## src/rtl/dmem_pkg.sv

```systemverilog
// Shared declarations for the dmem_pipe block.
//   state_t    : controller states (INIT clears the array, RUN serves requests)
//   lane_count : number of byte lanes in a data word of the given width
package dmem_pkg;

  typedef enum logic {
    INIT = 1'b0,
    RUN  = 1'b1
  } state_t;

  // Lane count is DWIDTH/8; a function because DWIDTH is a per-instance parameter.
  function automatic int lane_count(input int dwidth);
    return dwidth / 8;
  endfunction

endpackage

```

## src/rtl/dmem_array.sv

```systemverilog
// Word-addressed storage, DEPTH x DWIDTH, with a byte-lane synchronous write
// port and a registered read port.
// Ports:
//   clk          : clock
//   we/widx      : write enable and word index
//   wbe/wdata    : per-lane write enables and write data
//   re/ridx      : read enable and word index; rdata loads on the next edge
//   rclr         : clears the read register (takes priority over re)
//   rdata        : registered read data, held while neither re nor rclr
module dmem_array
  import dmem_pkg::*;
#(
  parameter int  DWIDTH = 8,
  parameter int  IWIDTH = 6,
  parameter int  DEPTH  = 64,
  localparam int LANES  = lane_count(DWIDTH)
) (
  input  logic              clk,
  input  logic              we,
  input  logic [IWIDTH-1:0] widx,
  input  logic [LANES-1:0]  wbe,
  input  logic [DWIDTH-1:0] wdata,
  input  logic              re,
  input  logic [IWIDTH-1:0] ridx,
  input  logic              rclr,
  output logic [DWIDTH-1:0] rdata
);

  logic [DWIDTH-1:0] mem [DEPTH];

  // NOTE: the storage array has no reset; the controller clears it word by
  // word during INIT, which keeps this a plain RAM for synthesis.
  always_ff @(posedge clk) begin
    if (we) begin
      for (int l = 0; l < LANES; l++) begin
        if (wbe[l]) mem[widx][l*8 +: 8] <= wdata[l*8 +: 8];
      end
    end
  end

  always_ff @(posedge clk) begin
    if (rclr)    rdata <= '0;
    else if (re) rdata <= mem[ridx];
  end

endmodule

```

## src/rtl/dmem_pipe.sv

```systemverilog
// Pipelined data memory with a power-on clearing phase.
// After reset the controller spends DEPTH cycles in INIT writing zero to every
// word, then enters RUN and accepts one request per cycle. Reads answer one
// cycle after acceptance; out-of-range reads answer with data 0 and an error
// flag; out-of-range writes are dropped.
// Ports:
//   clk, reset                 : clock, synchronous active-high reset
//   req_valid/req_ready        : request handshake (ready only in RUN)
//   req_we, req_addr           : write/read select, byte address
//   req_be, req_wdata          : byte-lane enables and write data
//   rsp_valid                  : one-cycle pulse per accepted read
//   rsp_rdata, rsp_err         : registered read data and out-of-range flag
module dmem_pipe
  import dmem_pkg::*;
#(
  parameter int  DWIDTH = 8,
  parameter int  AWIDTH = 8,
  parameter int  WSHIFT = 2,
  parameter int  DEPTH  = 64,
  localparam int LANES  = lane_count(DWIDTH)
) (
  input  logic              clk,
  input  logic              reset,
  input  logic              req_valid,
  output logic              req_ready,
  input  logic              req_we,
  input  logic [AWIDTH-1:0] req_addr,
  input  logic [LANES-1:0]  req_be,
  input  logic [DWIDTH-1:0] req_wdata,
  output logic              rsp_valid,
  output logic [DWIDTH-1:0] rsp_rdata,
  output logic              rsp_err
);

  localparam int IWIDTH = AWIDTH - WSHIFT;

  state_t            state_q, state_d;
  logic [IWIDTH-1:0] cnt_q, cnt_d;
  logic [IWIDTH-1:0] idx;
  logic              in_range;
  logic              accept;
  logic              rd_hit;
  logic              rd_miss;

  logic              arr_we;
  logic [IWIDTH-1:0] arr_widx;
  logic [LANES-1:0]  arr_wbe;
  logic [DWIDTH-1:0] arr_wdata;

  logic              rsp_valid_q;
  logic              rsp_err_q;

  // Byte-offset bits below the word index carry no meaning for word storage.
  logic unused_offset;
  assign unused_offset = ^req_addr[WSHIFT-1:0];

  assign idx       = req_addr[AWIDTH-1:WSHIFT];
  assign in_range  = {1'b0, idx} < (IWIDTH+1)'(DEPTH);
  assign req_ready = (state_q == RUN);
  // A request arriving in a reset cycle must leave no trace.
  assign accept    = req_valid && req_ready && !reset;
  assign rd_hit    = accept && !req_we && in_range;
  assign rd_miss   = accept && !req_we && !in_range;

  // NOTE: state registers use non-blocking assignments so every register
  // samples the pre-edge values of the others.
  always_ff @(posedge clk) begin
    if (reset) begin
      state_q     <= INIT;
      cnt_q       <= '0;
      rsp_valid_q <= 1'b0;
      rsp_err_q   <= 1'b0;
    end else begin
      state_q     <= state_d;
      cnt_q       <= cnt_d;
      rsp_valid_q <= rd_hit || rd_miss;
      rsp_err_q   <= rd_miss;
    end
  end

  // NOTE: every output of this block gets a default first so no path leaves
  // a signal unassigned, which would otherwise infer a latch.
  always_comb begin
    state_d   = state_q;
    cnt_d     = cnt_q;
    arr_we    = 1'b0;
    arr_widx  = idx;
    arr_wbe   = req_be;
    arr_wdata = req_wdata;
    unique case (state_q)
      INIT: begin
        arr_we    = 1'b1;
        arr_widx  = cnt_q;
        arr_wbe   = '1;
        arr_wdata = '0;
        cnt_d     = cnt_q + IWIDTH'(1);
        if (cnt_q == IWIDTH'(DEPTH - 1)) begin
          state_d = RUN;
          cnt_d   = '0;
        end
      end
      RUN: begin
        arr_we = accept && req_we && in_range;
      end
      default: state_d = INIT;
    endcase
  end

  // The read register doubles as rsp_rdata: cleared on reset and on an
  // out-of-range read, loaded on an in-range read, held otherwise.
  dmem_array #(
    .DWIDTH(DWIDTH),
    .IWIDTH(IWIDTH),
    .DEPTH (DEPTH)
  ) u_array (
    .clk  (clk),
    .we   (arr_we),
    .widx (arr_widx),
    .wbe  (arr_wbe),
    .wdata(arr_wdata),
    .re   (rd_hit),
    .ridx (idx),
    .rclr (reset || rd_miss),
    .rdata(rsp_rdata)
  );

  assign rsp_valid = rsp_valid_q;
  assign rsp_err   = rsp_err_q;

endmodule
```

## config.mk

```make
export PLATFORM = asap7
export DESIGN_NAME = dmem_pipe
export DESIGN_NICKNAME = d
export VERILOG_FILES = /design/src/rtl/dmem_pkg.sv /design/src/rtl/dmem_array.sv /design/src/rtl/dmem_pipe.sv
export SDC_FILE = /design/constraint.sdc
export NUM_CORES = 1
export LEC_CHECK = 0
export BUFFER_PORTS_ARGS = -buffer_cell BUFx2_ASAP7_75t_R
export CORE_MARGIN = 1
export CORE_UTILIZATION = 63
export CORNER = BC
export CTS_CLUSTER_DIAMETER = 20
export CTS_CLUSTER_SIZE = 25
export DETAILED_ROUTE_END_ITERATION = 8
export PLACE_DENSITY = 0.78
export SLEW_MARGIN = 20
export SYNTH_ARGS = -nofsm -noshare
export SYNTH_HDL_FRONTEND = slang
export SYNTH_SLANG_ARGS = --single-unit
```

## constraint.sdc

```tcl
# times in ps, capacitances in fF
create_clock -name clk -period 280 [get_ports clk]
set_clock_uncertainty 10 [all_clocks]
set_input_delay 84 -clock clk [delete_from_list [all_inputs] [get_ports clk]]
set_output_delay 84 -clock clk [all_outputs]
set_load 2 [all_outputs]
```

# == Word-level counts from Yosys, hierarchy flattened ==
# Memory sizes are Yosys's and may differ from the RTL's. A register that Yosys moved wholly into a read port is not among the register bits.
# Index checks and enable logic that the tools add are counted.
# word_totals
reg_bits,8
mem_bits_rw,512
memories,1
elab_cells,23
romBits,0
latchBits,0
out_inout_bits,11
# mem_list
memory,depth,word_bits,read_ports,rd_ports_with_merged_regs,wr,line_no,source
u_array.mem,64,8,1,1,1,dmem_array.sv:29,logic [DWIDTH-1:0] mem [DEPTH];
# classes
n_reduce_logical,6
mux,10
magnitude_cmp,0
bitwise_logic,1
add_sub_neg,1
mul,0
eq_ne,1
n_div,0
n_shift,0
# ops
op,count
two-way mux 6 bit,2
two-way mux 8 bit,1
"adder 6 x 1 -> 6 bit, second input constant",1
"equality test 6 bit, second input constant",1
two-way mux 1 bit,6
logical AND 1 bit,4
zero test 1 bit,2
one-hot mux 1 bit (2 select lines),1
NOT 1 bit,1

# == Logic depth before layout (Yosys ltp) ==
# Gate-level depths: netlist of the first run.
# logic_depth
ltp_word,6
mapped_depth,10
ltp_nobuf,7

# == Modules after synthesis ==
# Synthesis of the first run repeated with hierarchy kept, for this count alone.
# unflattened
cells_unflattened,2909
hier_area_um2,361.424
# by_module_without_submodules
module,n_inst,cells_per_inst,seq_area_each_um2,area_per_inst_um2
dmem_array,1,2841,151.632,353.273
dmem_pipe,1,68,2.333,8.150

# == Least setup slack after synthesis of the first run ==
# Ideal clock, no wire load.
# synth_path
path_kind,input to register
start,input port req_addr[3]
end,register u_array.rdata[5] (read register of u_array.mem)
slack_ps,6.8
stages,9
setup_ps,15.3
arrival_time_ps,247.8
t_required_ps,254.7
n_path_buf,4
path_cell_list,BUFx6f BUFx3 BUFx3 BUFx2 OA211x2 OAI22x1 OA21x2 AND3x1 AO221x1
# synth_lines
item,line_no,source
from (decl),dmem_pipe.sv:27,"input logic [AWIDTH-1:0] req_addr,"
to (decl),dmem_array.sv:26,output logic [DWIDTH-1:0] rdata

# == Worst setup path in the final report of the first run ==
# layout_path
start,"register state_q, in the netlist req_ready"
end,memory u_array.mem[4][2]
# layout_via
elab_chain_len,6
word_cells_on_any_way,11
classes_between,7 x mux; 1 x bitwise; 3 x reduce/logical
# layout_rtl
item,line_no,source
from (decl),dmem_pipe.sv:37,"state_t state_q, state_d;"
from (signal assigned),dmem_pipe.sv:74,state_q <= state_d;
logical AND 1 bit (2 in a row),dmem_pipe.sv:61,assign accept = req_valid && req_ready && !reset;
logical AND 1 bit,dmem_pipe.sv:103,arr_we = accept && req_we && in_range;
one-hot mux 1 bit (2 select lines),dmem_pipe.sv:90,unique case (state_q)
two-way mux 1 bit,dmem_array.sv:34,if (we) begin
two-way mux 1 bit (implied by the code),dmem_array.sv:36,if (wbe[l]) mem[widx][l*8 +: 8] <= wdata[l*8 +: 8];
to (decl),dmem_array.sv:29,
# Parallel ways exist; a longest one is shown, timed or not.

==> results.tsv, run 1 <==
stage	metric	value	unit
floorplan	core-area	571	um2
power_and_ir_drop	total_power	5600	uW
sta	period_minus_slack	266	ps
global_route	grt_max_degree	49	
route	vias_per_cell	8.03	
route	first_pass_iters	4	
sta	layout_setup_ws	14.4	ps
sta	rsz0062_at_grt	no	
global_route	grt_pass1_wl	11400	um
worst_setup_path	cp-end-kind	register	
clock_network	cts.path.max_buffers	3	
place	dp.cells	3017	
cells_and_area	multi_input_area	180	um2
cells_and_area	syn2layout_area_growth	3.61	%
sta	slew_violations	0	
global_route	grt_pass1_vias	21451	
clock_network	cts_tree	done	
logic_synthesis	async_reset_ff_frac	0	
power_and_ir_drop	peakVddDrop	5.78	mV
place	hpwl	5040	um
logic_synthesis	synth_seq_cells	528	
route	via_count	24454	
logic_synthesis	synth.most_common_cell	DFFHQNx1	
cells_and_area	n_antenna_cell	0	
logic_synthesis	syn_inst	2891	
logic_synthesis	netlist.area_leader.share	0.421	
place	pre_cts_ws	-28.1	ps
logic_synthesis	ys_warn_count	1	
sta	fin_crit_sh	0.949	
power_and_ir_drop	p_sw	1350	uW
power_and_ir_drop	switching_share	0.242	
global_route	grt_usage	0.129	
worst_setup_path	path_class	register to register	
worst_setup_path	worst_ep_arrival_time	322	ps
logic_synthesis	synthTopCellsByCount	DFFHQNx1 (528), NAND2x1 (429), AO21x1 (384)	
power_and_ir_drop	p_int	4250	uW
power_and_ir_drop	combPwrFrac	0.124	
worst_setup_path	cpMostUsedCell	NOR2x1	
hold_path	hold_path_startpoint	reset	
sta	worstMarginPinSlew	89.6	ps
worst_setup_path	cp.buffers_inverters	2	
global_route	grt-ovfl-total	0	
worst_setup_path	cpMaxStageDelayCell	DFFHQNx1	
place	place.gp.congestion	0.600	
worst_setup_path	regToRegSetupSlack	14	ps
floorplan	top_level_ports	32	
floorplan	dieArea	681	um2
route	detail-route-antenna-nets	0	
cells_and_area	seqCellArea	154	um2
worst_setup_path	reg2regPathDepth	8	
clock_network	cts_num_sinks	528	
logic_synthesis	synth_seq_area_share	0.421	
worst_setup_path	critPathMaxFanout	16	
floorplan	dieHeight	26.1	um
route	routed_wl	7440	um
sta	fin_setup_tns	0	ps
cells_and_area	layout.nets	2890	
cells_and_area	fin_area	379	um2
status	status	completed	
hold_path	hp-class	input port to register	
logic_synthesis	synth_cell_types	34	
clock_network	clock_latency	76	ps
route	drc_errors	0	
power_and_ir_drop	clock_power_share	0.309	
place	placed_cell_area	371	um2
cells_and_area	nFillCells	2898	
clock_network	htree_levels	1	
worst_setup_path	worst_path_largest_cell_delay	44	ps
floorplan	initial_core_util	0.641	
cells_and_area	instances_no_fill	3045	
worst_setup_path	r2r_start	req_ready	
sta	maxSlewHeadroom	0.720	
cells_and_area	drive_gt1_frac	0.294	
worst_setup_path	cp_top_family	simple AND/OR/NAND/NOR gates	
worst_setup_path	rr_endpoint	u_array.mem[4][2]	
logic_synthesis	synth.net_count	2912	
clock_network	cts_buffers	25	
worst_setup_path	cp_cell_sequence	INVx3, BUFx3, NOR2x1, AOI21x1, AND3x1, AND2x2, NOR2x1, AO21x1	
worst_setup_path	required	336	ps
floorplan	rows	88	
hold_path	hold_depth	3	
flow_run	drv_cap	0	
clock_network	clk_pin_slew_worst_paths	15	ps
logic_synthesis	synthTopCellsByArea	DFFHQNx1 (42%), NAND2x1 (10%), AO21x1 (9.2%), OA21x2 (7.3%), NOR2x1 (6.9%)	
power_and_ir_drop	p_per_area	14800	nW/um2
logic_synthesis	ys.flop_type	DFFHQNx1	
sta	clock.fmax	3760	MHz
logic_synthesis	synth_area_per_cell	0.127	um2
logic_synthesis	yosys.area.top_type	DFFHQNx1	
place	portBuffers	28	
floorplan	die_w	26.1	um
clock_network	cts-root-buf	BUFx8	
route	wl_per_cell	2.44	um
hold_path	hold_path_end	req_ready	
route	initialDrtViolationCount	602	
power_and_ir_drop	power_frac_seq	0.567	
sta	setup_viol	0	
power_and_ir_drop	total_leakage_power	0.265	uW
sta	hold_viol_final	0	
worst_setup_path	start_kind	register	
logic_synthesis	syn_area	366	um2
power groups by stage:
| stage | Clock [uW] | Sequential (uW) | Combinational [uW] |
|---|---|---|---|
| 3_5_place_dp | 0 | 3280 | 690 |
| 4_1_cts | 1740 | 3180 | 693 |
| 3_3_place_gp | 0 | 3270 | 683 |
| 6_report | 1730 | 3170 | 695 |
| 2_1_floorplan | 0 | 3270 | 601 |
| 5_1_grt | 1810 | 3180 | 722 |
worst max path at each step:
stage / startpoint / slack [ps] / end / cells past startpoint
after floorplan: req_addr[3] / 7 / u_array.rdata[5] / 9
after global placement: req_addr[2] / -28 / u_array.rdata[2] / 9
after detailed placement: req_addr[2] / -28 / u_array.rdata[2] / 9
after CTS: req_ready / 19 / req_ready / 3
after global routing: req_ready / 10 / u_array.mem[4][2] / 8
final: req_ready / 14 / u_array.mem[4][2] / 8
stage by stage:
stage | hold slack [ps] | util
after floorplan | 33.3 | -
after CTS | 17.9 | 0.664
after detailed placement | 34.3 | 0.649
final | 20.3 | 0.664
after global routing | 16.5 | 0.664
after global placement | 34.0 | 0.649
cell usage in the layout, fill, tap and decap left out, drive strengths merged:
cell / synthesis / final
DFFHQN: 528 / 528
AO32: 4 / 4
OA211: 216 / 216
XOR2: 1 / 1
NOR2: 290 / 290
OA22: 3 / 3
OR2: 34 / 34
AOI211: 12 / 12
OR3: 28 / 28
NAND2: 432 / 432
OA21: 263 / 263
OR4: 46 / 46
INV: 229 / 230
XNOR2: 1 / 1
AND3: 58 / 58
TIELO: 1 / 1
AND4: 1 / 1
AO31: 1 / 1
BUF: 247 / 223
OAI22: 2 / 2
OA33: 1 / 1
AOI21: 6 / 6
AO221: 12 / 12
CKINVDC: 0 / 1
OAI21: 1 / 1
AO21: 384 / 384
AND2: 90 / 90
cell families (layout without fill, tap and decap cells):
logic type	count (synthesis)	count (layout)	synth area share
buf+inv	476	454	0.0860
simple gates	979	979	0.241
other cells	1	1	0.000120
flops	528	528	0.421
compound gates	905	905	0.251
xor+xnor	2	2	0.000877
layer usage:
| metal | track usage | routed length [um] |
|---|---|---|
| M2 | 0.320 | 2860 |
| M3 | 0.267 | 3650 |
| M4 | 0.0224 | 841 |
| M5 | 0.0134 | 84 |
| M6 | 0 | 0 |
| M7 | 0 | 0 |
worst reg2reg max path: stages, from the launching register on:
cell	delay, ps
DFFHQNx1	44
INVx3	8
BUFx3	24
NOR2x1	22
AOI21x1	30
AND3x1	39
AND2x2	42
NOR2x1	20
AO21x1	17
sequential cells by signal, indices dropped and copies added, names as in the netlist:
register / flops
u_array.rdata: 8
rsp_valid: 1
req_ready: 1
u_array.mem: 512
cnt_q: 6
layout make-up:
type / instances / share of cell area
Multi-Input combinational cell: 1886 / 0.476
Sequential cell: 528 / 0.406
Timing Repair Buffer: 198 / 0.0562
Inverter: 229 / 0.0267
Clock buffer: 25 / 0.0200
Tap cell: 176 / 0.0135
Clock inverter: 2 / 0.00154
Tie cell: 1 / 0.000115
timing repair:
item                       CTS  global route
setup endpoints to repair    1             0
hold buffers                 0             0
setup buffers                1             0
gates resized for setup      1             0
Power figures use the tool's default switching activity.
==> run 2, diff against run 1 <==
Settings changed: CORE_UTILIZATION 63 to 65, CTS_BUF_LIST set to BUFx4_ASAP7_75t_R, GPL_ROUTABILITY_DRIVEN set to 0, PLACE_DENSITY 0.78 to 0.8.
==> run 2 against run 1 <==
Against the previous run: clock-buffer cell count stayed put; largest power group unchanged; final cell count is 0.46% higher; critical path depth is 1 higher; combinational power is 1% higher; global-route usage is 0.36 points higher; routed wire length is 0.47% higher; largest cell class unchanged; sequential power hardly changed.
==> results.tsv, run 2 (synthesized netlist as in run 1, its figures left out) <==
stage	metric	value	unit	change
sta	fin_crit_sh	0.982		was 0.949
hold_path	hp-class	input port to register		unchanged
cells_and_area	fin_util	0.676		was 0.664
hold_path	hold_path_startpoint	reset		unchanged
route	detail-route-antenna-nets	0		unchanged
cells_and_area	fin_area	375	um2	was 379 um2
global_route	grt_pass1_wl	11500	um	was 11400 um
place	placed_cell_area	372	um2	was 371 um2
cells_and_area	mostFrequentLayoutCell	DFFHQNx1		unchanged
cells_and_area	n_antenna_cell	0		unchanged
worst_setup_path	reg2regPathDepth	9		was 8
clock_network	cts-root-buf	BUFx4		was BUFx8
global_route	grt_pass1_vias	21763		was 21451
hold_path	hold_depth	3		unchanged
cells_and_area	nFillCells	2791		was 2898
sta	maxSlewHeadroom	0.578		was 0.720
sta	setup_viol	0		unchanged
floorplan	die_w	25.7	um	was 26.1 um
cells_and_area	multi_input_area	180	um2	unchanged
route	via_count	24460		was 24454
worst_setup_path	rr_endpoint	u_array.mem[34][6]		was u_array.mem[4][2]
cells_and_area	syn2layout_area_growth	2.58	%	was 3.61%
sta	slew_violations	0		unchanged
sta	worstMarginPinSlew	135	ps	was 89.6 ps
clock_network	htree_levels	1		unchanged
worst_setup_path	regToRegSetupSlack	5	ps	was 14 ps
cells_and_area	largest-register	u_array.mem		unchanged
worst_setup_path	cp-end-kind	register		unchanged
global_route	grt_usage	0.132		was 0.129
clock_network	cts_tree	done		unchanged
worst_setup_path	start_kind	register		unchanged
clock_network	cts_num_sinks	528		unchanged
route	vias_per_cell	8.00		was 8.03
place	hpwl	5150	um	was 5040 um
clock_network	clock_latency	82	ps	was 76 ps
worst_setup_path	critPathMaxFanout	16		unchanged
worst_setup_path	required	345	ps	was 336 ps
clock_network	cts.path.max_buffers	3		unchanged
route	wl_per_cell	2.44	um	about the same
place	portBuffers	28		unchanged
cells_and_area	largest_register_ffs	512		unchanged
worst_setup_path	r2r_start	req_ready		unchanged
global_route	grt-ovfl-total	0		unchanged
sta	whs	11.1	ps	was 20.3 ps
floorplan	dieArea	662	um2	was 681 um2
status	status	completed		unchanged
floorplan	rows	87		was 88
route	routed_wl	7470	um	was 7440 um
flow_run	drv_cap	0		unchanged
power_and_ir_drop	peakVddDrop	5.06	mV	was 5.78 mV
hold_path	hold_path_end	req_ready		unchanged
cells_and_area	drive_gt1_frac	0.298		was 0.294
floorplan	dieHeight	25.7	um	was 26.1 um
worst_setup_path	worst_ep_arrival_time	340	ps	was 322 ps
floorplan	initial_core_util	0.659		was 0.641
route	initialDrtViolationCount	647		was 602
clock_network	cts_buffers	25		unchanged
cells_and_area	layout.nets	2907		was 2890
power_and_ir_drop	p_per_area	13100	nW/um2	was 14800 nW/um2
clock_network	cts_hold_buf	0		unchanged
route	first_pass_iters	5		was 4
sta	clock.fmax	3640	MHz	was 3760 MHz
floorplan	core-area	556	um2	was 571 um2
power_and_ir_drop	total_leakage_power	0.260	uW	was 0.265 uW
sta	rsz0062_at_grt	no		unchanged
sta	period_minus_slack	275	ps	was 266 ps
route	drc_errors	0		unchanged
cells_and_area	most-common-layout-cells	DFFHQNx1 (528), NAND2x1 (429), AO21x1 (384)		unchanged
worst_setup_path	path_class	register to register		unchanged
sta	hold_viol_final	0		unchanged
clock_network	clk_pin_slew_worst_paths	33	ps	was 15 ps
global_route	grt_max_degree	45		was 49
cells_and_area	reg_top3	u_array.mem: 512 flops, u_array.rdata: 8 flops, cnt_q: 6 flops		unchanged
floorplan	top_level_ports	32		unchanged
cells_and_area	seqCellArea	154	um2	unchanged
==> run 2: what timing repair did <==
action                                 in CTS  in global routing
endpoints found under the hold margin       0                  0
setup buffers                               1                  0
setup endpoints to repair                   1                  1
resized for setup                           1                  1
gates cloned                                0                  0
==> run 2: critical path, stage by stage, from the launching register on <==
cell and delay [ps]:
DFFHQNx1 48, INVx3 9, BUFx3 24, NOR2x1 18, AOI21x1 26, AND3x1 46, BUFx3 23, AND2x4 23
NOR2x1 11, AO21x1 17
==> run 2: area by class of cell <==
| type | count | share of cell area |
|---|---|---|
| clock buffers | 25 | 0.00680 |
| clock inverters | 1 | 0.00117 |
| inverters | 229 | 0.0270 |
| multi-input cells | 1886 | 0.481 |
| flip-flops and latches | 528 | 0.410 |
| well taps | 174 | 0.0135 |
| tie cells | 1 | 0.000117 |
| repair buffers | 215 | 0.0606 |
==> run 2: power breakdown <==
group          total [uW]  internal (uW)  switching, uW
Clock                1070            228            838
Sequential           3160           3050            107
Combinational         705            398            307
==> run 2: stage by stage <==
step | TNS (ps) | setup slack [ps] | power [uW] | std cells
finish | 0 | 4.92 | 4930 | 3059
global route | 0 | 0.765 | 5040 | 3059
CTS | 0 | 8.10 | 4930 | 3059
detailed placement | -958 | -26.6 | 3970 | 3032
global placement | -852 | -28.5 | 3960 | 3032
floorplan | 0 | 6.84 | 3870 | 2891
==> run 2: layer usage <==
metal | part of all wire | up-vias | wire length, um | track usage
M7 | 0 | - | 0 | 0
M6 | 0 | 0 | 0 | 0
M5 | 0.016 | 2 | 122 | 0.0160
M4 | 0.11 | 91 | 843 | 0.0228
M3 | 0.49 | 1518 | 3680 | 0.274
M2 | 0.38 | 13313 | 2820 | 0.329
M1 | - | 9536 | - | -
==> run 2: worst max path at each step <==
stage | slack [ps] | startpoint | cells after the start | endpoint
after floorplan | 7 | req_addr[3] | 9 | u_array.rdata[5]
after global placement | -29 | req_addr[2] | 9 | u_array.rdata[4]
after detailed placement | -27 | req_addr[2] | 9 | u_array.rdata[0]
after CTS | 8 | req_ready | 3 | req_ready
after global routing | 0.8 | req_ready | 9 | u_array.mem[34][6]
final | 5 | req_ready | 9 | u_array.mem[34][6]
==> run 3, diff against run 2 <==
Settings changed: BUFFER_PORTS_ARGS -buffer_cell BUFx2_ASAP7_75t_R to -buffer_cell BUFx3_ASAP7_75t_R.
==> run 3 against run 2 <==
Against the previous run: sequential share of layout area barely moved; non-clock buffer count fell by 7; worst setup slack improved by 6.4 ps; register-to-register slack improved by 7 ps.
==> results.tsv, run 3 (synthesized netlist as in run 1, its figures left out) <==
stage	metric	value	unit	change
cells_and_area	layout.nets	2900		was 2907
sta	setup_viol	0		unchanged
status	status	completed		unchanged
clock_network	cts_buffers	25		unchanged
cells_and_area	drive_gt1_frac	0.296		was 0.298
clock_network	htree_levels	1		unchanged
cells_and_area	reg_top3	u_array.mem: 512 flops, u_array.rdata: 8 flops, cnt_q: 6 flops		unchanged
global_route	grt_pass1_vias	21997		was 21763
cells_and_area	syn2layout_area_growth	2.65	%	was 2.58%
worst_setup_path	critPathMaxFanout	10		was 16
floorplan	die_w	25.7	um	unchanged
sta	period_minus_slack	269	ps	was 275 ps
global_route	grt-ovfl-total	0		unchanged
cells_and_area	seqCellArea	154	um2	unchanged
power_and_ir_drop	power_frac_seq	0.642		was 0.641
route	via_count	24393		was 24460
sta	fin_crit_sh	0.960		was 0.982
worst_setup_path	worst_ep_arrival_time	175	ps	was 340 ps
global_route	grt_max_degree	65		was 45
floorplan	initial_core_util	0.659		unchanged
clock_network	cts_hold_buf	0		unchanged
worst_setup_path	worst_path_largest_cell_delay	49	ps	was 48 ps
global_route	grt_pass1_wl	11500	um	about the same
cells_and_area	largest-register	u_array.mem		unchanged
power_and_ir_drop	p_int	3680	uW	about the same
flow_run	drv_cap	0		unchanged
clock_network	cts.path.max_buffers	3		unchanged
cells_and_area	largest_register_ffs	512		unchanged
clock_network	clock_latency	83	ps	was 82 ps
clock_network	cts-root-buf	BUFx4		unchanged
power_and_ir_drop	p_sw	1250	uW	about the same
power_and_ir_drop	combPwrFrac	0.142		was 0.143
floorplan	dieHeight	25.7	um	unchanged
clock_network	clk_pin_slew_worst_paths	35	ps	was 33 ps
worst_setup_path	cpMaxStageDelayCell	DFFHQNx1		unchanged
power_and_ir_drop	switching_share	0.253		was 0.254
power_and_ir_drop	peakVddDrop	4.47	mV	was 5.06 mV
route	vias_per_cell	7.99		was 8.00
worst_setup_path	cp_cell_sequence	INVx3, BUFx6f, BUFx3		was INVx3, BUFx3, NOR2x1, AOI21x1, AND3x1, BUFx3, AND2x4, NOR2x1, AO21x1
worst_setup_path	cp-end-kind	primary output		was register
power_and_ir_drop	p_per_area	13100	nW/um2	about the same
cells_and_area	n_antenna_cell	0		unchanged
cells_and_area	most-common-layout-cells	DFFHQNx1 (528), NAND2x1 (429), AO21x1 (384)		unchanged
cells_and_area	multi_input_area	180	um2	unchanged
route	wl_per_cell	2.43	um	was 2.44 um
clock_network	cts_num_sinks	528		unchanged
cells_and_area	instances_no_fill	3052		was 3059
floorplan	core-area	556	um2	unchanged
place	hpwl	5120	um	was 5150 um
power_and_ir_drop	clock_power_share	0.216		about the same
worst_setup_path	required	186	ps	was 345 ps
power_and_ir_drop	total_leakage_power	0.262	uW	was 0.260 uW
floorplan	dieArea	662	um2	unchanged
floorplan	rows	87		unchanged
route	first_pass_iters	6		was 5
sta	rsz0062_at_grt	no		unchanged
route	routed_wl	7430	um	was 7470 um
sta	fin_setup_tns	0	ps	unchanged
route	drc_errors	0		unchanged
sta	hold_viol_final	0		unchanged
worst_setup_path	start_kind	register		unchanged
place	portBuffers	28		unchanged
floorplan	top_level_ports	32		unchanged
sta	worstMarginPinSlew	116	ps	was 135 ps
global_route	grt_usage	0.132		about the same
route	initialDrtViolationCount	598		was 647
sta	whs	8.58	ps	was 11.1 ps
cells_and_area	mostFrequentLayoutCell	DFFHQNx1		unchanged
cells_and_area	nFillCells	2811		was 2791
worst_setup_path	cp_top_family	flip-flops		was simple AND/OR/NAND/NOR gates
route	detail-route-antenna-nets	0		unchanged
worst_setup_path	path_class	register to primary output		was register to register
place	dp.cells	3025		was 3032
sta	clock.fmax	3720	MHz	was 3640 MHz
worst_setup_path	cp.buffers_inverters	3		unchanged
hold_path	hp-class	input port to register		unchanged
sta	maxSlewHeadroom	0.637		was 0.578
clock_network	cts_tree	done		unchanged
sta	slew_violations	0		unchanged
-- run 3: cell types whose count changed in the layout (fill, tap and decap cells not counted) --
cell / change
BUFx2: -26
BUFx4f: -1
BUFx6f: +9
BUFx3: +11
-- run 3: power by group through the flow --
stage               clock network (uW)  registers (uW)  logic, uW
detailed placement                   0            3280        693
floorplan                            0            3270        601
global placement                     0            3270        685
finish                            1060            3160        700
CTS                               1060            3160        696
global route                      1130            3170        725
-- run 3: layer usage --
metal  GRT usage  vias up  routed length (um)
M7             0        -                   0
M6             0        0                   6
M5        0.0159        6                 126
M4        0.0228      116                 843
M3         0.279     1433                3720
M2         0.321    13316                2730
M1             -     9522                   -
-- run 3: final timing paths --
kind,start,endpoint,slack (ps),cells past startpoint
max,req_ready,req_ready,11,3
min,reset,req_ready,9,3
max reg2reg,req_ready,u_array.mem[49][6],11,9
min reg2reg,u_array.mem[37][5],u_array.mem[37][5],35,2
-- run 3: area by class of cell --
type,count,area share
multi-input cells,1886,0.480
clock inverters,1,0.00116
repair buffers,208,0.0613
tie cells,1,0.000116
clock buffers,25,0.00679
inverters,229,0.0269
well taps,174,0.0135
flip-flops and latches,528,0.410
-- run 3: through the flow --
| step | instance area [um2] | utilization | setup WS [ps] | power (uW) |
|---|---|---|---|---|
| floorplan | 366 | - | 6.84 | 3870 |
| global placement | 372 | 0.670 | -33.2 | 3960 |
| detailed placement | 372 | 0.670 | -33.1 | 3970 |
| CTS | 376 | 0.676 | 5.28 | 4920 |
| global route | 376 | 0.676 | 1.93 | 5020 |
| finish | 376 | 0.676 | 11.3 | 4920 |
-- run 3: timing repair --
item,4_1_cts,5_1_grt
setup buffers,1,0
endpoints found under the setup margin,1,1
resized for setup,1,2
-- run 3: worst reg2reg max path: cells and delay by family, from the launching register on --
family,cells,stage delay [ps]
flops,1,50
buf+inv,3,52
compound gates,2,49
simple gates,4,97
